===== src/rtl/muldiv_ctrl.sv =====
`default_nettype none
// ============================================================================
// Module   : muldiv_ctrl
// Purpose  : Sequencer and iterative datapath for MIPS MULT/DIV. Runs a
//            WIDTH-step unsigned shift-add multiply or restoring divide on
//            operand magnitudes, then applies sign correction and loads HI/LO.
//            Signals a one-cycle div0 pulse for a DIV by zero.
// Ports    : clk      - system clock, rising edge
//            reset    - synchronous, active-low reset
//            start    - operation request, sampled only when idle
//            op       - 0 = MULT, 1 = DIV
//            srcA     - rs operand (multiplicand / dividend), signed
//            srcB     - rt operand (multiplier / divisor), signed
//            busy     - high whenever the sequencer is not idle
//            done     - one-cycle pulse, hi/lo valid
//            div0     - one-cycle pulse, DIV requested with srcB == 0
//            hi, lo   - MULT: product high/low; DIV: remainder/quotient
//            hiWrite  - HI load strobe (equals done)
//            loWrite  - LO load strobe (equals done)
// Revision : 1.0 - initial release
// ============================================================================
module muldiv_ctrl #(
    parameter int WIDTH = 32
) (
    input  logic             clk,
    input  logic             reset,
    input  logic             start,
    input  logic             op,
    input  logic [WIDTH-1:0] srcA,
    input  logic [WIDTH-1:0] srcB,
    output logic             busy,
    output logic             done,
    output logic             div0,
    output logic [WIDTH-1:0] hi,
    output logic [WIDTH-1:0] lo,
    output logic             hiWrite,
    output logic             loWrite
);

    localparam int            CW     = $clog2(WIDTH) + 1;
    localparam logic [CW-1:0] c_last = CW'(WIDTH - 1);

    typedef enum logic [1:0] {
        S_IDLE = 2'd0,
        S_CALC = 2'd1,
        S_FIN  = 2'd2,
        S_ERR  = 2'd3
    } state_t;

    state_t           r_state;
    logic [CW-1:0]    r_cnt;
    logic             r_op;
    logic             r_sign_a;
    logic             r_sign_b;
    // r_acc_hi: MULT partial product high half / DIV partial remainder.
    // r_acc_lo: MULT multiplier (shifted out) / DIV dividend-to-quotient.
    // r_opb   : MULT multiplicand magnitude / DIV divisor magnitude.
    logic [WIDTH-1:0] r_acc_hi;
    logic [WIDTH-1:0] r_acc_lo;
    logic [WIDTH-1:0] r_opb;

    // Magnitudes; the most negative value maps to 2**(WIDTH-1) exactly.
    logic [WIDTH-1:0] w_abs_a;
    logic [WIDTH-1:0] w_abs_b;
    assign w_abs_a = srcA[WIDTH-1] ? (~srcA + 1'b1) : srcA;
    assign w_abs_b = srcB[WIDTH-1] ? (~srcB + 1'b1) : srcB;

    // Multiply step: conditional add into the high half, then shift the
    // whole 2*WIDTH accumulator right by one (carry enters at the top).
    logic [WIDTH-1:0] w_addend;
    logic [WIDTH:0]   w_msum;
    logic [WIDTH-1:0] w_mhi;
    logic [WIDTH-1:0] w_mlo;
    assign w_addend = r_acc_lo[0] ? r_opb : '0;
    assign w_msum   = {1'b0, r_acc_hi} + {1'b0, w_addend};
    assign w_mhi    = w_msum[WIDTH:1];
    assign w_mlo    = {w_msum[0], r_acc_lo[WIDTH-1:1]};

    // Restoring divide step: shift the next dividend bit into the remainder,
    // trial-subtract, keep the difference when it did not borrow.
    logic [WIDTH:0]   w_dshift;
    logic [WIDTH:0]   w_ddiff;
    logic             w_dge;
    logic [WIDTH-1:0] w_dhi;
    logic [WIDTH-1:0] w_dlo;
    assign w_dshift = {r_acc_hi, r_acc_lo[WIDTH-1]};
    assign w_ddiff  = w_dshift - {1'b0, r_opb};
    assign w_dge    = ~w_ddiff[WIDTH];
    assign w_dhi    = w_dge ? w_ddiff[WIDTH-1:0] : w_dshift[WIDTH-1:0];
    assign w_dlo    = {r_acc_lo[WIDTH-2:0], w_dge};

    logic [WIDTH-1:0] w_nhi;
    logic [WIDTH-1:0] w_nlo;
    assign w_nhi = r_op ? w_dhi : w_mhi;
    assign w_nlo = r_op ? w_dlo : w_mlo;

    // Sign correction applied to the result of the final iteration.
    logic             w_neg;
    logic [2*WIDTH-1:0] w_prod_neg;
    logic [WIDTH-1:0] w_fhi;
    logic [WIDTH-1:0] w_flo;
    assign w_neg      = r_sign_a ^ r_sign_b;
    assign w_prod_neg = ~{w_nhi, w_nlo} + 1'b1;
    always_comb begin
        w_fhi = w_nhi;
        w_flo = w_nlo;
        if (r_op) begin
            // Remainder follows the dividend sign, quotient the sign XOR.
            if (r_sign_a) w_fhi = ~w_nhi + 1'b1;
            if (w_neg)    w_flo = ~w_nlo + 1'b1;
        end else if (w_neg) begin
            w_fhi = w_prod_neg[2*WIDTH-1:WIDTH];
            w_flo = w_prod_neg[WIDTH-1:0];
        end
    end

    always_ff @(posedge clk) begin
        if (!reset) begin
            r_state  <= S_IDLE;
            r_cnt    <= '0;
            r_op     <= 1'b0;
            r_sign_a <= 1'b0;
            r_sign_b <= 1'b0;
            r_acc_hi <= '0;
            r_acc_lo <= '0;
            r_opb    <= '0;
            busy     <= 1'b0;
            done     <= 1'b0;
            div0     <= 1'b0;
            hi       <= '0;
            lo       <= '0;
        end else begin
            done <= 1'b0;
            div0 <= 1'b0;
            case (r_state)
                S_IDLE: begin
                    if (start) begin
                        busy <= 1'b1;
                        if (op && (srcB == '0)) begin
                            r_state <= S_ERR;
                            div0    <= 1'b1;
                        end else begin
                            r_state  <= S_CALC;
                            r_cnt    <= '0;
                            r_op     <= op;
                            r_sign_a <= srcA[WIDTH-1];
                            r_sign_b <= srcB[WIDTH-1];
                            r_acc_hi <= '0;
                            r_acc_lo <= op ? w_abs_a : w_abs_b;
                            r_opb    <= op ? w_abs_b : w_abs_a;
                        end
                    end
                end
                S_CALC: begin
                    r_cnt    <= r_cnt + 1'b1;
                    r_acc_hi <= w_nhi;
                    r_acc_lo <= w_nlo;
                    if (r_cnt == c_last) begin
                        r_state <= S_FIN;
                        done    <= 1'b1;
                        hi      <= w_fhi;
                        lo      <= w_flo;
                    end
                end
                S_FIN: begin
                    r_state <= S_IDLE;
                    busy    <= 1'b0;
                end
                S_ERR: begin
                    r_state <= S_IDLE;
                    busy    <= 1'b0;
                end
                default: begin
                    r_state <= S_IDLE;
                    busy    <= 1'b0;
                end
            endcase
        end
    end

    assign hiWrite = done;
    assign loWrite = done;

endmodule
`default_nettype wire

===== config.mk =====
export PLATFORM = asap7
export DESIGN_NAME = muldiv_ctrl
export DESIGN_NICKNAME = d
export VERILOG_FILES = /design/src/rtl/muldiv_ctrl.sv
export SDC_FILE = /design/constraint.sdc
export NUM_CORES = 1
export LEC_CHECK = 0
export BUFFER_PORTS_ARGS = -buffer_cell BUFx2_ASAP7_75t_R
export CAP_MARGIN = 0
export CORE_MARGIN = 2
export CORE_UTILIZATION = 50
export CORNER = BC
export CTS_CLUSTER_DIAMETER = 40
export DETAILED_ROUTE_END_ITERATION = 7
export GPL_ROUTABILITY_DRIVEN = 0
export HOLD_SLACK_MARGIN = 8.0
export PLACE_DENSITY_LB_ADDON = 0.15
export SLEW_MARGIN = 40
export SYNTH_ARGS = -nofsm -noshare
export SYNTH_HDL_FRONTEND = slang
export SYNTH_SLANG_ARGS = --single-unit

===== constraint.sdc =====
# times in ps, capacitances in fF
create_clock -name clk -period 540 [get_ports clk]
set_input_delay 27 -clock clk [delete_from_list [all_inputs] [get_ports clk]]
set_output_delay 27 -clock clk [all_outputs]
set_load 2 [all_outputs]

# [After elaboration in Yosys (flattened, before gate mapping)]
# Index checks and enable logic that the tools add are counted.
# W data, S select, Z words.
[word_totals] in_bits=68 ff_bits=174 wordCells=80
[op_classes] bitwise_logic=8 n_addsub=8 mux=31 n_reduce_logical=13 n_eq_ne=7
[op_table] cell="$mux W32" n=18
[op_table] cell="$add A32 B1 Y32 const B" n=4
[op_table] cell="$not A32 Y32" n=4
[op_table] cell="$pmux W32 S2" n=2
[op_table] cell="$add A64 B1 Y64 const B" n=1
[op_table] cell="$not A64 Y64" n=1
[op_table] cell="$add A32 B32 Y33" n=1
[op_table] cell="$sub A33 B32 Y33" n=1
[op_table] cell="$logic_not A32 Y1" n=1
[op_table] cell="$mux W6" n=2
[op_table] cell="$pmux W6 S2" n=1
[op_table] cell="$reduce_and A3 Y1" n=3
[op_table] cell="$reduce_and A2 Y1" n=4
[op_table] cell="$add A6 B1 Y6 const B" n=1
[op_table] cell="$eq A6 B5 Y1 const B" n=1
[op_table] cell="$mux W2" n=3
[op_table] cell="$ne A2 B2 Y1 const B" n=3
[op_table] cell="$pmux W2 S3" n=1
[op_table] cell="$eq A2 B2 Y1 const B" n=2
[op_table] cell="$reduce_bool A2 Y1" n=2
[op_table] cell="$mux W1" n=3
[op_table] cell="$eq A2 B1 Y1 const B" n=1
[op_table] cell="$logic_not A2 Y1" n=1
[op_table] cell="$not A1 Y1" n=2
[op_table] cell="4 further kinds" n=4

# [Depth between registers and ports, before layout]
# Gate-level depths: netlist (run 1).
[depth] word_depth=7 ltp_mapped=22 ltp_nobuf=17

# [Worst setup path before layout (run 1)]
# OpenSTA, ideal clock, no wires.
[synth_path] path_kind="register to register" startpoint="register r_acc_lo[0]" endpoint="register hi[26]" n_path_buf=6 slack_ps=-32.4 arrival_time_ps=557.2 period_less_slack_ps=572.4 stages_incl_launch_ff=23 path_cell_list="DFFHQNx1 BUFx2 BUFx2 BUFx2 BUFx2 BUFx2 OR2x2 FAx1 INVx1 OR4x1 OA21x2 AND3x1 OR5x1 NAND2x1 XNOR2x2 AND2x2 OR2x2 BUFx2 AND3x1 AND5x1 OA21x2 XOR2x2 OA211x2"
[synth_between] elab_chain_len=7 word_cells_on_any_way=11
[synth_rtl] item="start, declared" line="59" text="logic [WIDTH-1:0] r_acc_lo;"
[synth_rtl] item="start signal, assigned" line="149" text="r_acc_lo <= op ? w_abs_a : w_abs_b;"
[synth_rtl] item="start signal, assigned" line="157" text="r_acc_lo <= w_nlo;"
[synth_rtl] item="$mux W32" line="74" text="assign w_addend = r_acc_lo[0] ? r_opb : '0;"
[synth_rtl] item="$add A32 B32 Y33" line="75" text="assign w_msum = {1'b0, r_acc_hi} + {1'b0, w_addend};"
[synth_rtl] item="$mux W32, on equally long branches" line="95, 94"
[synth_rtl] item="$not A64 Y64 / $not A32 Y32 (equally long branches)" line="103, 109"
[synth_rtl] item="$add A64 B1 Y64 / $add A32 B1 Y32 (equally long branches)" line="103, 109"
[synth_rtl] item="$mux W32, on equally long branches" line="111, 109"
[synth_rtl] item="$mux W32 (*)" line="107" text="if (r_op) begin"
[synth_rtl] item="end signal, assigned" line="161" text="hi <= w_fhi;"
[synth_rtl] item="end, declared" line="34" text="output logic [WIDTH-1:0] hi,"
# Mark *: on every way between the ends. The rest lies on a longest branch, timed or not.
# A chain may end at the register's enable or synchronous reset.

# [Worst setup path in the final report (run 1)]
[layout_path] startpoint="register r_opb[0]" endpoint="register hi[30]"
[layout_between] elab_chain_len=7 word_cells_on_any_way=14
[layout_rtl] item="start, declared" line="60" text="logic [WIDTH-1:0] r_opb;"
[layout_rtl] item="start signal, assigned" line="150" text="r_opb <= op ? w_abs_b : w_abs_a;"
[layout_rtl] item="$sub A33 B32 Y33 / $mux W32 (equally long branches)" line="87, 74"
[layout_rtl] item="$mux W32 (tied with other cells)" line="89" text="assign w_dhi = w_dge ? w_ddiff[WIDTH-1:0] : w_dshift[WIDTH-1:0];"
[layout_rtl] item="$mux W32, on equally long branches" line="94, 95"
[layout_rtl] item="$not A64 Y64 / $not A32 Y32 (equally long branches)" line="103, 109"
[layout_rtl] item="$add A64 B1 Y64 / $add A32 B1 Y32 (equally long branches)" line="103, 109"
[layout_rtl] item="$mux W32, on equally long branches" line="111, 109"
[layout_rtl] item="$mux W32 (*)" line="107"
# Marks and branches as above.

==> flow_summary_export.csv, run 1 <==
group,metric,value,unit
floorplan,io_pins,137,
sta,setup_viol,0,
global_routing,grtUsagem3,23.43,%
clocking,root_buffer,"BUFx8",
clocking,htreeDepth,4,
worst_hold_path,min_path_cells,4,
pwr,power_density,6702,nW/um^2
worst_setup_path,endpoint_kind,"flip-flop",
drt,drc,0,
worst_hold_path,hp-class,"input pin to flip-flop",
run_status,status,"finished clean",
drt,wl_per_cell,3.130,um
place,pre_cts_slack,15.90,ps
logic_synthesis,yosysSeqAreaShare,17.19,%
worst_setup_path,cp_num_buf_inv,2,
finish,nets,2656,
clocking,hold_buffers,16,
sta,setup_slack,11.64,ps
clocking,cts_setup_buffers,0,
worst_setup_path,cp.required,594,ps
logic_synthesis,synthFlopType,"DFFHQNx1",
finish,fillerInstances,3161,
clocking,tritoncts,"done",
pwr,p_leak,228.5,nW
global_routing,m4_usage,4.151,%
logic_synthesis,syn_avg_cell_area,0.1167,sq um
floorplan,core_area,582.6,sq um
floorplan,die_x,28.30,um
sta,finalHoldViolCount,0,
pwr,pwr-share-seq,26.1,%
logic_synthesis,synthCells,2530,
worst_setup_path,crit_path_max_fanout,11,
sta,max_freq,1.893,GHz
worst_setup_path,crit_slowest_cell,"AND5x1",
drt,vias,24898,
finish,multi_input_area,221.5,sq um
global_routing,m2_usage,31.18,%
pwr,comb_power_share,46.1,%
worst_setup_path,rrSetupSlack,12,ps
pwr,pwr-share-clk,27.8,%
worst_setup_path,critical_path_class,"flip-flop to flip-flop",
sta,final.setup.tns,0,ps
logic_synthesis,ys_ff_latch,174,
floorplan,rows,89,
pwr,total_power,2.101,mW
global_routing,grt_busiest_layer,"M2",
clocking,clock_sinks,174,
worst_hold_path,min-delay-start,"srcA[1]",
sta,period_share,97.84,%
drt,wl,8692,um
flow_run,cap_violations,0,
global_routing,grt_overflow,0,
logic_synthesis,yosys_warnings,1,
sta,min_period,528.4,ps
floorplan,dieArea,800.8,sq um
pwr,p_switching,779.7,uW
global_routing,grt_pass1_wl,12590,um
worst_setup_path,cp-start-kind,"flip-flop",
place,dp_hpwl,6853,um
worst_setup_path,r2r.worst_path.cells,18,
logic_synthesis,ys_types,45,
pwr,ir_drop,0.003349,V
worst_setup_path,arrival,582,ps
drt,ant_nets,0,
clocking,cts_made_buffers,17,
global_routing,grt.total_usage,12.56,%
pwr,p_int,1.321,mW
finish,diodes,0,
sta,tightest_slew,175.9,ps
place,port_buffers,136,
worst_hold_path,holdPathEnd,"r_opb[1]",
finish,finalCoreUtilization,53.82,%
finish,seqCellArea,50.77,sq um
sta,fin_hold_ws,11.17,ps
worst_setup_path,path_cells,"INVx1, AND2x2, FAx1, OR2x2, AO221x1, AND4x1, OA211x2, OA211x2, BUFx3, OR4x1, AND3x2, AND5x1, AND3x1, OR2x2, AND4x1, AND4x1, OA211x2, OR3x1",
sta,rsz0062_at_grt,"no",
drt,firstDrtPassIters,6,
pwr,swShare,37.11,%
logic_synthesis,syn-num-nets,2600,
floorplan,dieHeight,28.30,um
worst_setup_path,reg2reg_from,"r_opb[0]",
clocking,clock_path_buffers,2,
sta,slew_headroom,45.04,%
global_routing,grt_pass1_vias,20908,
clocking,cts_resized,0,
worst_setup_path,r2r_end,"hi[30]",
logic_synthesis,syn_area,295.2,sq um
worst_setup_path,critPathTopFamily,"simple AND/OR/NAND/NOR gates",
clocking,clk_pin_slew_worst_paths,12,ps
drt,drtIter0Drc,723,
clocking,clock_latency,68,ps
finish,drive_gt1_share,46.67,%
sta,slew_violations,0,
logic_synthesis,async_flop_share,0,%
finish,synthToLayoutAreaGrowth,6.213,%
global_routing,grt_start_max_net_pins,97,
drt,routed_via_density,8.966,
floorplan,initial_core_util,50.67,%
sta,finalClockSkew,10.83,ps
worst_setup_path,max_stage_delay,41,ps
[synthesized netlist by cell type, drive strengths merged, types with 14 or more instances]
cell type	number	share of area [%]
AND2	211	6.3
BUF	207	5.2
AO21	193	5.7
XNOR2	178	9.7
DFFHQN	174	17
INV	173	2.6
OA21	139	4.8
AND3	130	3.9
NOR2	128	3.8
NAND2	123	3.6
OA211	121	4.8
OR2	113	3.3
OR3	103	3.1
XOR2	55	3.0
AND4	45	1.6
OR4	41	1.4
AO32	40	1.6
OAI21	38	1.5
AOI21	37	1.5
AOI211	33	2.0
MAJ	31	1.4
OR5	25	0.99
OA222	21	1.2
OAI22	21	1.0
AO22	18	0.80
AO31	17	1.3
OA31	16	1.2
AND5	14	0.55
AO221	14	0.69
[worst max path at each step]
stage	start	endpoint	slack, ps	cells past startpoint
2_1_floorplan	r_acc_lo[0]	hi[26]	0.02	21
3_3_place_gp	r_opb[0]	hi[30]	20	18
3_5_place_dp	r_opb[0]	hi[30]	16	18
4_1_cts	r_opb[0]	hi[30]	20	18
5_1_grt	r_opb[0]	hi[30]	2	18
6_report	r_opb[0]	hi[30]	12	18
[through the flow]
stage,cell area (sq um),instances
floorplan,295.3,2530
CTS,312.4,2772
finish,313.6,2777
detailed placement,302.8,2724
global route,313.6,2777
global placement,302.8,2724
[kinds of logic (layout without fill, tap and decap cells)]
kind of cell	Yosys count	after routing	share of synthesized area (%)
AO/OA/AOI/OAI	754	754	31.10
XOR/XNOR	233	233	12.66
adder cells (fa/ha/maj)	33	33	1.516
buffers and inverters	380	449	7.803
flip-flops	174	174	17.19
AND/OR/NAND/NOR	956	956	29.74
[metal layers]
layer	wire length [um]	vias up	share of wire (%)
M7	0	-	0
M6	0	0	0
M5	241	0	2.8
M4	1161	154	13
M3	3872	1908	45
M2	3417	13710	39
M1	-	9126	-
[flip-flops by register name, indices dropped and copies added (netlist names), 2 cells and up]
signal	count
hi	32
lo	32
r_acc_hi	32
r_acc_lo	32
r_opb	32
r_cnt	6
r_state	2
[worst min-delay path: cells and delay by family]
kind | cells | cell delay [ps]
AO/OA/AOI/OAI | 2 | 27
XOR/XNOR | 1 | 18
buffers and inverters | 1 | 13
[layout by cell type (no fill, tap or decap), types with 13 or more instances in the layout]
cell type	instances
AND2x2	210
AND3x1	128
AND4x1	45
AND5x1	14
AO21x1	193
AO221x1	14
AO22x1	18
AO31x2	17
AO32x1	40
AOI211x1	33
AOI21x1	37
BUFx16f	19
BUFx2	154
BUFx3	82
DFFHQNx1	172
INVx1	171
MAJx2	31
NAND2x1	123
NAND3x1	13
NOR2x1	128
OA211x2	121
OA21x2	139
OA222x2	21
OA31x2	16
OAI21x1	38
OAI22x1	21
OR2x2	113
OR3x1	102
OR4x1	41
OR5x1	25
XNOR2x2	178
XOR2x2	55
[final cells by class]
cell class | instances | area share, %
clock buffer | 19 | 1.804
multi-input combinational | 1976 | 70.63
tap | 178 | 1.655
inverter | 173 | 2.423
sequential | 174 | 16.19
timing repair buffer | 244 | 6.408
clock inverter | 13 | 0.8928
[power groups by stage]
stage / clock (mW) / combinational [mW] / sequential (mW)
after global routing: 0.604 / 0.997 / 0.549
final: 0.585 / 0.969 / 0.548
after detailed placement: 0 / 0.950 / 0.562
after floorplan: 0 / 0.842 / 0.545
after global placement: 0 / 0.946 / 0.562
after CTS: 0.587 / 0.954 / 0.548
Power figures use the tool's default switching activity.
==> run 2: changes to the inputs <==
--- a/config.mk
+++ b/config.mk
@@ -6,10 +6,11 @@
 export NUM_CORES = 1
 export LEC_CHECK = 0
 export BUFFER_PORTS_ARGS = -buffer_cell BUFx2_ASAP7_75t_R
-export CAP_MARGIN = 0
+export CAP_MARGIN = 5
 export CORE_MARGIN = 2
 export CORE_UTILIZATION = 50
 export CORNER = BC
+export CTS_BUF_LIST = BUFx8_ASAP7_75t_R
 export CTS_CLUSTER_DIAMETER = 40
 export DETAILED_ROUTE_END_ITERATION = 7
 export GPL_ROUTABILITY_DRIVEN = 0
==> run 2 against run 1 <==
Net effect: utilization shrank 0.65 points; maximum frequency up 0.78%; critical path depth is the same; routed wire length fell by 0.37%; total power decreased by 8.8%; register-to-register slack improved by 4 ps; hold slack better by 0.24 ps; die area did not move; largest cell class unchanged; highest routed layer unchanged.
==> flow_summary_export.csv, run 2 (synthesis results as in run 1) <==
group,metric,value,unit
drt,wl_m2,3409,um
drt,m3WireLength,3831,um
global_routing,grt_pass1_wl,12540,um
drt,routed_via_density,8.943,
sta,setup_viol,0,
drt,ant_nets,0,
place,port_buffers,136,
clocking,tritoncts,"done",
floorplan,core_area,582.6,sq um
floorplan,rows,89,
place,place_area,302.8,sq um
clocking,cts_made_buffers,17,
finish,nets,2638,
clocking,clk_pin_slew_worst_paths,15,ps
finish,most-common-layout-cells,"AND2x2, AO21x1, XNOR2x2, DFFHQNx1, INVx1",
drt,wl_per_cell,3.139,um
run_status,status,"finished clean",
sta,min_period,524.3,ps
pwr,ir_drop,0.002532,V
floorplan,dieArea,800.8,sq um
finish,drive_gt1_share,46.30,%
worst_setup_path,critical_path_class,"flip-flop to flip-flop",
sta,slew_headroom,47.10,%
drt,wl,8660,um
worst_setup_path,endpoint_kind,"flip-flop",
clocking,root_buffer,"BUFx8",
pwr,total_power,1.916,mW
drt,drtIter0Drc,728,
drt,firstDrtPassIters,4,
global_routing,grt_overflow,0,
clocking,htreeDepth,4,
drt,wl_m4,1168,um
clocking,clock_latency,56,ps
global_routing,grt_pass1_vias,20775,
clocking,clock_path_buffers,2,
floorplan,io_pins,137,
finish,layout_commonest_cell,"AND2x2",
sta,period_share,97.09,%
worst_setup_path,r2r.worst_path.cells,18,
sta,final.setup.tns,0,ps
finish,diodes,0,
sta,finalHoldViolCount,0,
drt,drc,0,
worst_hold_path,hp-class,"input pin to flip-flop",
pwr,p_leak,224.8,nW
finish,synthToLayoutAreaGrowth,4.939,%
finish,stdcell_area,309.8,sq um
pwr,power_density,6185,nW/um^2
clocking,cts_resized,0,
worst_setup_path,cp-start-kind,"flip-flop",
sta,slew_violations,0,
floorplan,die_x,28.30,um
sta,max_freq,1.907,GHz
drt,vias,24673,
clocking,cts_setup_buffers,0,
worst_setup_path,cp.required,586,ps
flow_run,cap_violations,0,
clocking,clock_sinks,174,
global_routing,grt_start_max_net_pins,97,
clocking,hold_buffers,0,
worst_setup_path,crit_path_max_fanout,11,
worst_hold_path,min_path_cells,3,
finish,finalCoreUtilization,53.17,%
sta,finalClockSkew,7.096,ps
global_routing,grt.total_usage,12.52,%
sta,rsz0062_at_grt,"no",
floorplan,dieHeight,28.30,um
floorplan,initial_core_util,50.67,%
worst_setup_path,arrival,570,ps
sta,tightest_slew,169.3,ps
place,dp_hpwl,6853,um
-- run 2: worst max-delay path, cell delays in order (launching register included) --
cell,delay (ps)
DFFHQNx1,40
INVx1,14
AND2x2,19
FAx1,24
OR2x2,22
AO221x1,21
AND4x1,33
OA211x2,28
OA211x2,30
BUFx3,25
OR4x1,35
AND3x2,37
AND5x1,41
AND3x1,36
OR2x2,23
AND4x1,23
AND4x1,27
OA211x2,21
OR3x1,11
-- run 2: path summary, 6_finish.rpt --
path              startpoint         end  slack (ps)
hold / removal         start  r_state[1]          11
hold reg to reg       hi[23]      hi[23]          45
setup reg to reg    r_opb[0]      hi[30]          16
setup / recovery    r_opb[0]      hi[30]          16
-- run 2: final cells by class --
cell class / instances / area [sq um]
Fill cell: 3193 / 272.8
Clock inverter: 14 / 2.858
Timing Repair Buffer: 226 / 18.78
Tap cell: 178 / 5.190
Sequential cell: 174 / 50.77
Inverter: 173 / 7.596
Multi-Input combinational cell: 1976 / 221.5
Clock buffer: 18 / 3.149
-- run 2: stage by stage --
step	setup WS [ps]	cells	hold WS, ps
3_5_place_dp	15.90	2724	44.05
5_1_grt	2.910	2759	8.187
2_1_floorplan	0.01865	2530	41.77
4_1_cts	21.83	2756	8.462
3_3_place_gp	20.13	2724	43.88
6_report	15.73	2759	11.41
-- run 2: power breakdown --
| part | switching, mW | total [mW] | internal [mW] | leakage, nW |
|---|---|---|---|---|
| clock | 0.228 | 0.405 | 0.176 | 4.17 |
| sequential | 0.0315 | 0.546 | 0.514 | 28.5 |
| combinational | 0.489 | 0.965 | 0.477 | 192 |
| total | 0.748 | 1.92 | 1.17 | 225 |
-- run 2: layer usage --
layer	part of all wire, %	track usage (%)	vias to the layer above
M4	13	4.189	149
M1	-	-	9090
M3	44	23.17	1856
M7	0	0	-
M2	39	31.13	13578
M5	2.9	2.576	0
M6	0	0	0
